`config.mk`:
```
export PLATFORM = ihp-sg13g2
export DESIGN_NAME = ser_slot_scheduler
export DESIGN_NICKNAME = d
export VERILOG_FILES = /design/src/rtl/ser_pkg.sv /design/src/rtl/rr_arbiter.sv /design/src/rtl/ser_slot_scheduler.sv
export SDC_FILE = /design/constraint.sdc
export NUM_CORES = 1
export LEC_CHECK = 0
export ABC_AREA = 0
export BUFFER_PORTS_ARGS = -buffer_cell sg13g2_buf_2
export CAP_MARGIN = 10
export CORE_ASPECT_RATIO = 1.25
export CORE_UTILIZATION = 53
export CTS_CLUSTER_SIZE = 6
export DETAILED_ROUTE_END_ITERATION = 10
export PLACE_DENSITY = 0.95
export SLEW_MARGIN = 5
export SYNTH_ARGS = -nofsm -noshare
export SYNTH_HDL_FRONTEND = slang
export SYNTH_SLANG_ARGS = --single-unit
```
`constraint.sdc`:
```
create_clock -name clk_i -period 3.17 [get_ports clk_i]
set_input_delay 0.317 -clock clk_i [delete_from_list [all_inputs] [get_ports clk_i]]
set_output_delay 0.317 -clock clk_i [all_outputs]
set_load 0.005 [all_outputs]
```
`src/rtl/ser_pkg.sv`:
```
// Shared constants, state encoding and helpers for the serializer slot scheduler.
package ser_pkg;

  localparam int SER_WIDTH = 16;

  localparam logic [15:0] TRAIN_PATTERN = 16'hA5A5;
  localparam logic [15:0] IDLE_PATTERN  = 16'h0F0F;

  typedef enum logic {
    TRAIN,
    RUN
  } sched_state_e;

  // Successor of idx in a ring of n entries.
  function automatic int unsigned next_index(input int unsigned idx, input int unsigned n);
    return (idx + 1 == n) ? 0 : idx + 1;
  endfunction

endpackage

```
`src/rtl/rr_arbiter.sv`:
```
// Combinational round-robin arbiter: first asserted request at or after ptr, wrapping.
module rr_arbiter #(
  parameter int NUM_REQ = 4
) (
  input  logic [NUM_REQ-1:0]         req,
  input  logic [$clog2(NUM_REQ)-1:0] ptr,
  output logic [NUM_REQ-1:0]         grant,
  output logic [$clog2(NUM_REQ)-1:0] grant_idx,
  output logic                       any_grant
);

  localparam int IW = $clog2(NUM_REQ);

  logic [IW-1:0] cand;

  always_comb begin
    grant     = '0;
    grant_idx = '0;
    any_grant = 1'b0;
    cand      = '0;
    for (int unsigned k = 0; k < NUM_REQ; k++) begin
      cand = IW'((32'(ptr) + k) % NUM_REQ);
      if (!any_grant && req[cand]) begin
        any_grant   = 1'b1;
        grant[cand] = 1'b1;
        grant_idx   = cand;
      end
    end
  end

endmodule

```
`src/rtl/ser_slot_scheduler.sv`:
```
// Slot scheduler feeding the serializer: training burst after reset, then round-robin
// sharing with idle fill. Optional word statistics via SER_SLOT_SCHED_STATS_EN.
module ser_slot_scheduler
  import ser_pkg::*;
#(
  parameter int NUM_REQ     = 4,
  parameter int WIDTH       = SER_WIDTH,
  parameter int LOAD_PERIOD = 4,
  parameter int TRAIN_WORDS = 8
) (
  input  logic                         clk_i,
  input  logic                         rst_i,
  input  logic [NUM_REQ-1:0]           req_valid_i,
  input  logic [NUM_REQ*WIDTH-1:0]     req_data_i,
  output logic [NUM_REQ-1:0]           req_ready_o,
  output logic [WIDTH-1:0]             ser_data_o,
  output logic                         ser_load_o,
  output logic [$clog2(NUM_REQ)-1:0]   ser_src_o,
  output logic                         ser_idle_o,
  output logic                         train_done_o
`ifdef SER_SLOT_SCHED_STATS_EN
  ,
  output logic [31:0]                  stat_data_words_o,
  output logic [31:0]                  stat_idle_words_o
`endif
);

  localparam int IW = $clog2(NUM_REQ);
  localparam int CW = $clog2(LOAD_PERIOD);
  localparam int TW = $clog2(TRAIN_WORDS + 1);

  localparam logic [WIDTH-1:0] TRAIN_WORD = WIDTH'(TRAIN_PATTERN);
  localparam logic [WIDTH-1:0] IDLE_WORD  = WIDTH'(IDLE_PATTERN);

  sched_state_e  state;
  logic [CW-1:0] slot_cnt;
  logic [TW-1:0] train_cnt;
  logic [IW-1:0] ptr;

  logic               slot;
  logic [NUM_REQ-1:0] grant;
  logic [IW-1:0]      grant_idx;
  logic               any_grant;

  assign slot = (slot_cnt == CW'(LOAD_PERIOD - 1));

  rr_arbiter #(
    .NUM_REQ (NUM_REQ)
  ) u_arb (
    .req       (req_valid_i),
    .ptr       (ptr),
    .grant     (grant),
    .grant_idx (grant_idx),
    .any_grant (any_grant)
  );

  // Ready is combinational so a requester raised mid-period is taken in the same slot;
  // rst_i masks it so no handshake can complete in a reset cycle.
  always_comb begin
    req_ready_o = '0;
    if (state == RUN && slot && !rst_i) begin
      req_ready_o = grant;
    end
  end

  always_ff @(posedge clk_i) begin
    if (rst_i) begin
      state        <= TRAIN;
      slot_cnt     <= '0;
      train_cnt    <= '0;
      ptr          <= '0;
      ser_data_o   <= IDLE_WORD;
      ser_load_o   <= 1'b0;
      ser_src_o    <= '0;
      ser_idle_o   <= 1'b1;
      train_done_o <= 1'b0;
`ifdef SER_SLOT_SCHED_STATS_EN
      stat_data_words_o <= '0;
      stat_idle_words_o <= '0;
`endif
    end else begin
      slot_cnt   <= slot_cnt + CW'(1);
      ser_load_o <= slot;
      if (slot) begin
        case (state)
          TRAIN: begin
            ser_data_o <= TRAIN_WORD;
            ser_idle_o <= 1'b1;
            ser_src_o  <= '0;
            if (train_cnt == TW'(TRAIN_WORDS - 1)) begin
              state <= RUN;
            end else begin
              train_cnt <= train_cnt + TW'(1);
            end
          end
          RUN: begin
            train_done_o <= 1'b1;
            if (any_grant) begin
              ser_data_o <= req_data_i[grant_idx*WIDTH +: WIDTH];
              ser_src_o  <= grant_idx;
              ser_idle_o <= 1'b0;
              ptr        <= IW'(next_index(32'(grant_idx), NUM_REQ));
`ifdef SER_SLOT_SCHED_STATS_EN
              if (stat_data_words_o != '1) stat_data_words_o <= stat_data_words_o + 32'd1;
`endif
            end else begin
              ser_data_o <= IDLE_WORD;
              ser_idle_o <= 1'b1;
`ifdef SER_SLOT_SCHED_STATS_EN
              if (stat_idle_words_o != '1) stat_idle_words_o <= stat_idle_words_o + 32'd1;
`endif
            end
          end
          default: state <= TRAIN;
        endcase
      end
    end
  end

endmodule
```
# [After elaboration in Yosys (flattened, before gate mapping)]
# Index checks and enable logic that the tools add are counted.
[classes] eq_ne=4 n_reduce_logical=17 shift=1 mux=38 mul=0 addsub=6 magnitude_cmp=8 div_mod_pow=0 n_bitwise=5
[op_table] op="indexed part select 64 x 7 -> 16 bit" n=1
[op_table] op="one-hot mux 16 bit (2 select lines)" n=1
[op_table] op="2-to-1 mux 4 bit" n=5
[op_table] op="2-to-1 mux 16 bit" n=1
[op_table] op="2-to-1 mux 1 bit" n=15
[op_table] op="< comparator 2 x 3 -> 1 bit, second input constant" n=4
[op_table] op="2-to-1 mux 2 bit" n=6
[op_table] op="OR 4 bit" n=3
[op_table] op="logical AND 1 bit" n=9
[op_table] op="binary-select mux 1 bit (select 2 bit)" n=4
[op_table] op="demux 1 bit (select 2 bit)" n=4
[op_table] op="greater-or-equal comparator 2 x 1 -> 1 bit, second input constant" n=4
[op_table] op="AND reduction 3 bit" n=2
[op_table] op="adder 2 x 1 -> 2 bit, second input constant" n=2
[op_table] op="adder 2 bit, second input constant" n=2
[op_table] op="adder 4 x 1 -> 4 bit, second input constant" n=1
[op_table] op="== test 4 x 3 -> 1 bit, second input constant" n=1
[op_table] op="logical NOT 1 bit" n=4
[op_table] op="one-hot mux 2 bit (2 select lines)" n=1
[op_table] op="AND reduction 2 bit" n=2
[op_table] op="adder 2 x 1 -> 3 bit, second input constant" n=1
[op_table] op="== test 3 bit, second input constant" n=1
[op_table] op="== test 2 bit, second input constant" n=1
[op_table] op="!= test 2 x 1 -> 1 bit, second input constant" n=1
[op_table] op="other kinds (2)" n=3
[totals] ram_bits=0 rom_bits=0 latchBits=0 register_bits=30 mem_count=0 in_bits=70

# [Longest topological paths before layout]
# Gate-level depths: netlist of run 1.
[logic_depth] depth_word=15 mapped_depth=8

# [By module]
# Synthesis of run 1 repeated with hierarchy kept, for this count alone.
[hier_totals] hier_cells=210 hier_area_um2=3550.5
[by_module_without_submodules] mod="ser_slot_scheduler" n_inst=1 cells_per_inst=179 area_each_um2=3247.5 seq_area_each_um2=1469.7
[by_module_without_submodules] mod="rr_arbiter" n_inst=1 cells_per_inst=31 area_each_um2=303.0 seq_area_each_um2=0.0

# [Worst setup path before layout of run 1]
# No wires, ideal clock.
[synth_path] path_type="input-to-output" start="in req_valid_i[2]" end="out req_ready_o[2]" path_slack_ns=1.851 arrival_time_ns=1.002 cell_stages=6 path_cell_list="nor2b_2 -> a221oi_1 -> nor2_2 -> buf_8 -> nand2_1 -> nor2_1"
[synth_via] elab_chain_len=13 word_cells_on_any_way=25 classes_between="16 x mux; 3 x bitwise; 6 x reduce/logical"
[synth_rtl] element="from (decl)" line="ser_slot_scheduler.sv:13" text="input logic [NUM_REQ-1:0] req_valid_i,"
[synth_rtl] element="binary-select mux 1 bit (select 2 bit)" line="rr_arbiter.sv:23" text="if (!any_grant && req[cand]) begin"
[synth_rtl] element="2-to-1 mux 1 bit (implied by the code)" line="rr_arbiter.sv:23"
[synth_rtl] element="2-to-1 mux 1 bit" line="rr_arbiter.sv:23"
[synth_rtl] element="logical NOT 1 bit" line="rr_arbiter.sv:23"
[synth_rtl] element="logical AND 1 bit" line="rr_arbiter.sv:23"
[synth_rtl] element="2-to-1 mux 1 bit" line="rr_arbiter.sv:23"
[synth_rtl] element="logical NOT 1 bit" line="rr_arbiter.sv:23"
[synth_rtl] element="logical AND 1 bit" line="rr_arbiter.sv:23"
[synth_rtl] element="2-to-1 mux 1 bit" line="rr_arbiter.sv:23"
[synth_rtl] element="logical NOT 1 bit" line="rr_arbiter.sv:23"
[synth_rtl] element="logical AND 1 bit" line="rr_arbiter.sv:23"
[synth_rtl] element="2-to-1 mux 4 bit *" line="rr_arbiter.sv:23"
[synth_rtl] element="2-to-1 mux 4 bit *" line="ser_slot_scheduler.sv:61" text="if (state == RUN && slot && !rst_i) begin"
[synth_rtl] element="to (decl)" line="ser_slot_scheduler.sv:15" text="output logic [NUM_REQ-1:0] req_ready_o,"
# Every way passes the cells marked *; elsewhere a longest branch is shown, timed or not. The select of a mux whose other input is x is not followed.

# [Final worst setup path of run 1]
[layout_path] start="reg ptr[1]" end="reg ser_data_o[10]"
[layout_via] elab_chain_len=15 word_cells_on_any_way=28 classes_between="3 x add/sub; 1 x shift; 18 x mux; 6 x reduce/logical"
[layout_rtl] element="from (decl)" line="ser_slot_scheduler.sv:38" text="logic [IW-1:0] ptr;"
[layout_rtl] element="from (signal assigned)" line="ser_slot_scheduler.sv:102" text="ptr <= IW'(next_index(32'(grant_idx), NUM_REQ));"
[layout_rtl] element="branches (longest 13 deep; another with adder 2 x 1 -> 2 bit)"
[layout_rtl] element="2-to-1 mux 16 bit *" line="ser_slot_scheduler.sv:98" text="if (any_grant) begin"
[layout_rtl] element="one-hot mux 16 bit (2 select lines) *" line="ser_slot_scheduler.sv:85" text="case (state)"
[layout_rtl] element="to (signal assigned)" line="ser_slot_scheduler.sv:99" text="ser_data_o <= req_data_i[grant_idx*WIDTH +: WIDTH];"
[layout_rtl] element="to (decl)" line="ser_slot_scheduler.sv:16" text="output logic [WIDTH-1:0] ser_data_o,"
# Mark *: on every way between the ends. The select of a mux whose other input is x is not followed.
# A chain may end at the register's enable or synchronous reset.

==> results of run 1 <==
## worst max-delay path by stage
stage	start	endpoint	slack [ns]	cells after the start
after floorplan	req_valid_i[2]	req_ready_o[2]	1.85	6
after detailed placement	req_valid_i[2]	ser_data_o[10]	1.25	9
after global placement	req_valid_i[0]	ser_data_o[8]	1.35	9
after global routing	ptr[1]	ser_data_o[10]	1.22	8
final	ptr[1]	ser_data_o[10]	1.38	8
after CTS	ptr[1]	ser_data_o[10]	1.38	8
## sequential cells by signal, indices dropped and copies added (netlist names), 2 cells and up
| register | count |
|---|---|
| ptr | 2 |
| ser_data_o | 16 |
| train_cnt | 4 |
| ser_src_o | 2 |
| slot_cnt | 2 |
## routing by layer
layer | GRT usage | vias to the layer above | share of wire
Metal3 | 0.129 | 53 | 0.45
Metal2 | 0.217 | 784 | 0.53
Metal1 | - | 958 | -
Metal5 | 0 | - | 0
Metal4 | 0 | 0 | 0.027
## critical path, cell delays in order, from the launching register on
cell	delay (ns)
dfrbpq_1	0.23
nand2b_1	0.10
a21oi_1	0.12
nor3_2	0.28
buf_1	0.22
buf_1	0.31
mux4_1	0.31
nor2b_1	0.06
a21oi_1	0.04
## synth_stat cells, drive strengths merged
master	count	area, um^2
a21o	1	12.7
a21oi	17	154
a221oi	5	72.6
a22oi	7	75.9
and2	2	18.1
and3	2	25.4
buf	9	138
dfrbpq	30	1470
inv	10	54.4
mux2	24	445
mux4	4	152
nand2	11	87.1
nand2b	9	81.6
nand3	2	18.1
nor2	26	192
nor2b	7	67.1
nor3	4	50.8
nor4	2	21.8
o21ai	16	145
or3	2	25.4
tiehi	1	7.26
xnor2	3	43.5
xor2	2	29.0
## cells in the final DEF, fill, tap and decap left out, types with 3 or more instances in the layout
cell,synthesis,routed
a21oi_1,17,17
a221oi_1,5,5
a22oi_1,7,7
buf_1,1,10
buf_2,4,94
buf_4,0,9
dfrbpq_1,30,30
inv_1,10,12
mux2_1,19,19
mux2_2,5,5
mux4_1,4,4
nand2_1,9,9
nand2b_1,9,9
nor2_1,25,25
nor2b_1,6,6
o21ai_1,16,16
tiehi,1,30
xnor2_1,3,3
## through the flow
stage | std cells | setup slack (ns)
floorplan | 225 | 1.85
global placement | 320 | 1.35
detailed placement | 320 | 1.25
CTS | 331 | 1.38
global route | 331 | 1.22
finish | 331 | 1.38
## report_power, final
part	internal (mW)	switching (mW)	total, mW
registers	0.507	0.00345	0.511
logic	0.0579	0.0450	0.103
clock network	0.105	0.0879	0.193
## cell type report
cell class                 count  share of cell area
clock buffer                   9              0.0289
multi-input combinational    146               0.380
clock inverter                 2             0.00240
sequential                    30               0.325
inverter                      10              0.0120
tie                           30              0.0481
timing repair buffer         104               0.204
## logic make-up after synthesis
group                     after synthesis
xor gates and xnor gates                5
muxes                                  28
and+or+nand+nor                        67
AOI/OAI and AO/OA                      46
buffers and inverters                  19
other                                   1
DFF                                    30
==> results list, run 1 <==
- The clock passes through at most 2 buffers.
* GR Util All Layers: 0.0845
- Summing all multi-input logic gate instances after layout gives between 1500 and 2000 um^2.
- Wire length on Metal2: between 4000 and 5000 um
- The worst register-to-register path begins at ptr[1].
- Ports: 95
- Setup violations remaining at the end of the flow were counted as 0.
- Subtracting the final worst setup slack from the clock period gives roughly 1.8 ns.
- In this run the static leakage power is between 100 and 150 nW.
- Area fraction in compound gates after synthesis: 0.136
- The worst hold path belongs to the class in -> reg.
- Simple-gate portion of the synthesized area: 0.174
- Fmax: ~560 MHz
- The portion of synthesized area spent on multiplexers is 0.176.
* Clock input transition at the sequential cells of the worst setup and hold paths: around 0.040 ns
* Remaining design rule violation count: 0
- Cells on Worst Hold Path: 2
- The worst register-to-register path ends at ser_data_o[10].
- The number of global-route vias before repair came to roughly 1,900.
- For the worst-skew pair, the clock arrives at the later sink with an insertion delay of ~0.21 ns.
* Setup slack of the worst register-to-register path: 1.38 ns
- RePlAce Congestion: about 0.56
- The initial antenna violation count was 0.
- The cell area that synthesis handed to floorplanning was ~3400 um^2.
* Max rail drop VDD: 878 uV
- The floorplan step set the die height to approximately 120 um.
- Sort of element at the end of the critical path: flip-flop
* Post-cts resize count: 0
- Of the synthesized area, sequential elements account for 0.434.
* Cell Area, Placed: between 4000 and 5000 um^2
- TritonCTS clock tree: built
* Hold worst-path end: slot_cnt[0]
- IO Port Bufs: 94
- Max transition margin: 0.834
- The number of max-slew violations in the final report was 0.
- Max Fanout on Critical Path: 8
- The first global-routing pass estimated 12,100 um of wire.
- Across the placement rows, the number of tap cells is 0.
- The number of max-fanout violations in the final report came to 0.
* Metal3 Wirelength: approximately 3500 um
* Number of post-CTS setup repair buffers: 0
- Data arrives at the worst endpoint at between 1.5 and 2 ns.
* CP required: 3.26 ns
* Drt pass-1 iters: 6
* Final setup TNS: 0 ns
* FILL cells: 278
- Floorplan row count: 23
* Distinct cell type count of the synthesized netlist: 30
- Register bit total from synthesis: 30
- Run status: completed
- The worst setup path is of the reg -> reg kind.
- # diodes: 0
- Core ar.: a little over 6000 um^2
- Max_cap viols: 0
* Nature of the critical path startpoint: flip-flop
- The initial utilization of the core area, before any placement, comes to 0.548.
- Area taken by flip-flops and latches: ~1500 um^2
- Area added between synthesis and finish: 33.6%
- Total power per unit cell area: between 150 and 200 nW/um^2
- Routed wl Metal4: 213 um
- The final layout contains roughly 400 nets.
- Of the available clock period, the critical path in the final layout requires 0.565.
* Endpoints failing hold: 0
- Setup repair after global routing missed its margin: no
* Total congestion overflow after global routing: 0
- In this run, the number of DRC markers left after iteration 0 of detailed routing was around 110.
- After routing the design area is around 4500 um^2.
* Root Driver: buf_4
- Worst slew pin tran: 0.416 ns
* X dimension of the die: 107 um
* Largest net degree at the start of global routing: 9
- After detailed routing, the average wire length per cell comes to approximately 24 um.
- Final wirelength: roughly 8000 um
- The count of nets left with antenna violations once routing finished came out at 0.
- Die footprint: about 13,000 um^2
- Via/cell ratio: approximately 5.4
- On the final layout, the worst hold slack is around 0.27 ns.
- Once layout is complete, the utilization of the core stands at 0.733.
- After synthesis, the largest family of logic cells by area is multiplexers.
* HPWL after detailed placement: ~6800 um
- Post-CTS Hold Buffers: 0
- Number of cells on the worst reg-to-reg path: 8
* Mean cell area of the mapped netlist: about 17 um^2
* Parity-gate share of the synthesized area counting xor and xnor cells: 0.0214
- Of the cells placed in the final design, the portion with a size suffix greater than 1 is 0.344.
* Start point of the worst hold path: rst_i
- Summing internal, switching and leakage power gives 0.807 mW.
- Total number of vias: 1,795
- Sinks on Clock Net: 30
* CTS HTree Levels: 3
- Synthesis warning total: 1
- Synthesis produced 196 cells.
* Number of buffers added by the clock tree synthesis step: 9
- Clock skew: ~0.0033 ns
(Power assumes the default switching activity.)
==> inputs of run 2 (changes only) <==
--- a/config.mk
+++ b/config.mk
@@ -9,10 +9,10 @@
 export BUFFER_PORTS_ARGS = -buffer_cell sg13g2_buf_2
 export CAP_MARGIN = 10
 export CORE_ASPECT_RATIO = 1.25
-export CORE_UTILIZATION = 53
+export CORE_UTILIZATION = 49
 export CTS_CLUSTER_SIZE = 6
 export DETAILED_ROUTE_END_ITERATION = 10
-export PLACE_DENSITY = 0.95
+export PLACE_DENSITY = 0.92
 export SLEW_MARGIN = 5
 export SYNTH_ARGS = -nofsm -noshare
 export SYNTH_HDL_FRONTEND = slang
==> constraint.sdc (replaced) <==
create_clock -name clk_i -period 1.8 [get_ports clk_i]
set_input_delay 0.18 -clock clk_i [delete_from_list [all_inputs] [get_ports clk_i]]
set_output_delay 0.18 -clock clk_i [all_outputs]
set_load 0.005 [all_outputs]
==> results list, run 2 (synthesis results as in run 1) <==
- Run status: completed
* Setup slack of the worst register-to-register path: 0.35 ns (-1.03 ns)
* Clock period minus final worst setup slack: approximately 1.6 ns
- Largest registers: ser_data_o (16), train_cnt (4)
- Most used cells in the layout excluding fill and tap cells: buf_2 (98), dfrbpq_1 (30), tiehi (30)
- Number of global-route vias before repair: 1,836 (-1.6%)
- Wire length of the first global-routing pass: 12,100 um (-0.18%)
- Initial core utilization: 0.505 (-0.0433)
* Worst Path Arrival: 1.38 ns (-0.50 ns)
- Drt pass-1 iters: 6 (unchanged)
* HP Class: in -> reg
- Multi-input combinational cell area: 1720 um^2 (unchanged)
* Largest register by flop count: ser_data_o
- Die height: 128 um (+2.9%)
- The share of the core filled with cells in the final layout is 0.678 (-0.0547).
- The leakage dissipation came to 162 nW (+22%).
- The detailed-route wire length is 7830 um (-1.4%).
* Clock input transition at the sequential cells of the worst setup and hold paths: 0.04 ns (about the same)
- TritonCTS clock tree: built
* Max-fanout violation count: 0 (unchanged)
- The buffers inserted during post-CTS setup optimization is 0 (unchanged).
- The number of sinks handled by clock tree synthesis was 30 (unchanged).
- In this run the critical register-to-register path is captured at ser_data_o[0].
- Total congestion overflow after global routing: 0 (unchanged)
- Total power per unit cell area: 312 nW/um^2 (+75%)
* Max Fanout on Critical Path: 8 (unchanged)
- Average wire length per cell after detail routing: 23.5 um (-2.0%)
- The total half-perimeter wirelength after legalization and detailed placement was 6720 um (-0.72%).
- The layout net count was 403 (+0.50%).
- Clock skew: 0.00353 ns (+0.000190 ns)
* Max FFs per register: 16 (unchanged)
- The placeable core region was 6710 um^2 (+8.6%).
- The number of setup violations in the final report came to 0 (unchanged).
* Remaining antenna violation count after routing: 0 (unchanged)
- The area growth from synthesis to layout is 34.3%.
- The worst setup path is launched from a flip-flop.
- Max transition margin: 0.857 (+0.0223)
- GR Util All Layers: 0.0804 (-0.00412)
- Launching element of the worst setup path: ptr[1]
- Final setup TNS: 0 ns (unchanged)
- The total I/O pin count is 95 (unchanged).
* FF-to-FF Start: ptr[1]
- The count of cells along the worst register-to-register path came to 7 (-1).
- The worst hold margin was 0.141 ns (-0.134 ns).
- Floorplan row count: 24 (+4.3%)
* Number of buffers added by the clock tree synthesis step: 9 (unchanged)
- The number of maximum-capacitance constraint violations is 0 (unchanged).
- Via/cell ratio: 5.34 (-1.6%)
- The placer congestion estimate came to 0.568 (+1.4%).
* Initial DRC count: 164 (+44%)
- The largest net degree at the start of global routing came to 9 (unchanged).
- The tapcell count was 0 (unchanged).
* Setup repair after global routing missed its margin: no
- The overall die area came to 14,000 um^2 (+5.6%).
* Worst slew pin tran: 0.360 ns (-0.0559 ns)
* Clock insertion delay at the later pin of the skew report: 0.22 ns (about the same)
- Of the available clock period, the critical path in the final layout requires 0.869.
- The critical path required time was 1.62 ns (-1.64 ns).
- Fmax: roughly 640 MHz
- The number of max-slew violations in the final report came to 0 (unchanged).
* Max rail drop VDD: 1570 uV (+79%)
- The layout filler cell count came to 336 (+21%).
* Root Driver: buf_4
* Area taken by flip-flops and latches: 1470 um^2 (unchanged)
* CTS HTree Levels: 3 (unchanged)
* Total number of vias: 1,777 (-1.0%)
- The number of buffers added on ports came to 94 (unchanged).
- STA classifies the critical path endpoint as a primary output.
- The total inserted antenna cells came to 0 (unchanged).
- Power after layout: 1.42 mW (+76%)
- The initial antenna violation count is 0 (unchanged).
* Fraction of layout cells with a size suffix above 1: 0.354 (+0.00994)
- Remaining design rule violation count: 0 (unchanged)
* Crit Path Category: reg -> out
- Max Root-Sink Buffers: 2 (unchanged)
- The number of hold violations in the final report is 0 (unchanged).
- The library cell used most frequently in the layout, excluding fill and tap cells, is buf_2.
- Timing endpoint of the critical path: req_ready_o[1]
- X dimension of the die: 109 um (+2.7%)
## run 2: metal layers
| layer | up-vias | share of wire | track usage | wire (um) |
|---|---|---|---|---|
| Metal2 | 784 | 0.54 | 0.212 | 4230 |
| Metal1 | 965 | - | - | - |
| Metal5 | - | 0 | 0 | 0 |
| Metal3 | 28 | 0.45 | 0.123 | 3530 |
| Metal4 | 0 | 0.0089 | 0 | 70 |
## run 2: cell type report
class | count | area share
inverter | 10 | 0.0120
sequential | 30 | 0.323
tie | 30 | 0.0479
timing repair buffer | 106 | 0.208
multi-input combinational | 146 | 0.378
clock inverter | 2 | 0.00239
clock buffer | 9 | 0.0287
## run 2: how the worst min path moves through the flow
stage                  start       endpoint  slack (ns)  cells past startpoint
5_1_grt                rst_i   train_cnt[0]        0.12                      2
6_report               rst_i   train_cnt[0]        0.14                      2
4_1_cts                rst_i   train_cnt[0]        0.14                      2
3_3_place_gp    train_cnt[3]   train_cnt[3]        0.27                      1
2_1_floorplan   train_cnt[3]   train_cnt[3]        0.26                      1
3_5_place_dp   ser_data_o[0]  ser_data_o[0]        0.28                      2
## run 2: what timing repair did
item / CTS / global route
endpoints found under the setup margin: 0 / 1
hold buffers: 0 / 0
gates resized for setup: 0 / 1
## run 2: power by group
| group | switching (mW) | internal, mW |
|---|---|---|
| logic | 0.0779 | 0.104 |
| clock network | 0.154 | 0.185 |
| registers | 0.00636 | 0.894 |
| total | 0.238 | 1.18 |
## run 2: critical path: stages, from the launching register on
cell and delay [ns]:
dfrbpq_1 0.24, buf_1 0.14, nand2_2 0.06, a221oi_1 0.16, nor2_2 0.13, buf_2 0.16
nor4_1 0.15, buf_2 0.12
## run 2: through the flow
stage / area, um^2 / std cells / setup WS [ns]
after detailed placement: 4410 / 322 / 0.315
after CTS: 4550 / 333 / 0.165
after global routing: 4550 / 333 / 0.0495
after global placement: 4410 / 322 / 0.378
final: 4550 / 333 / 0.235
after floorplan: 3600 / 225 / 0.670
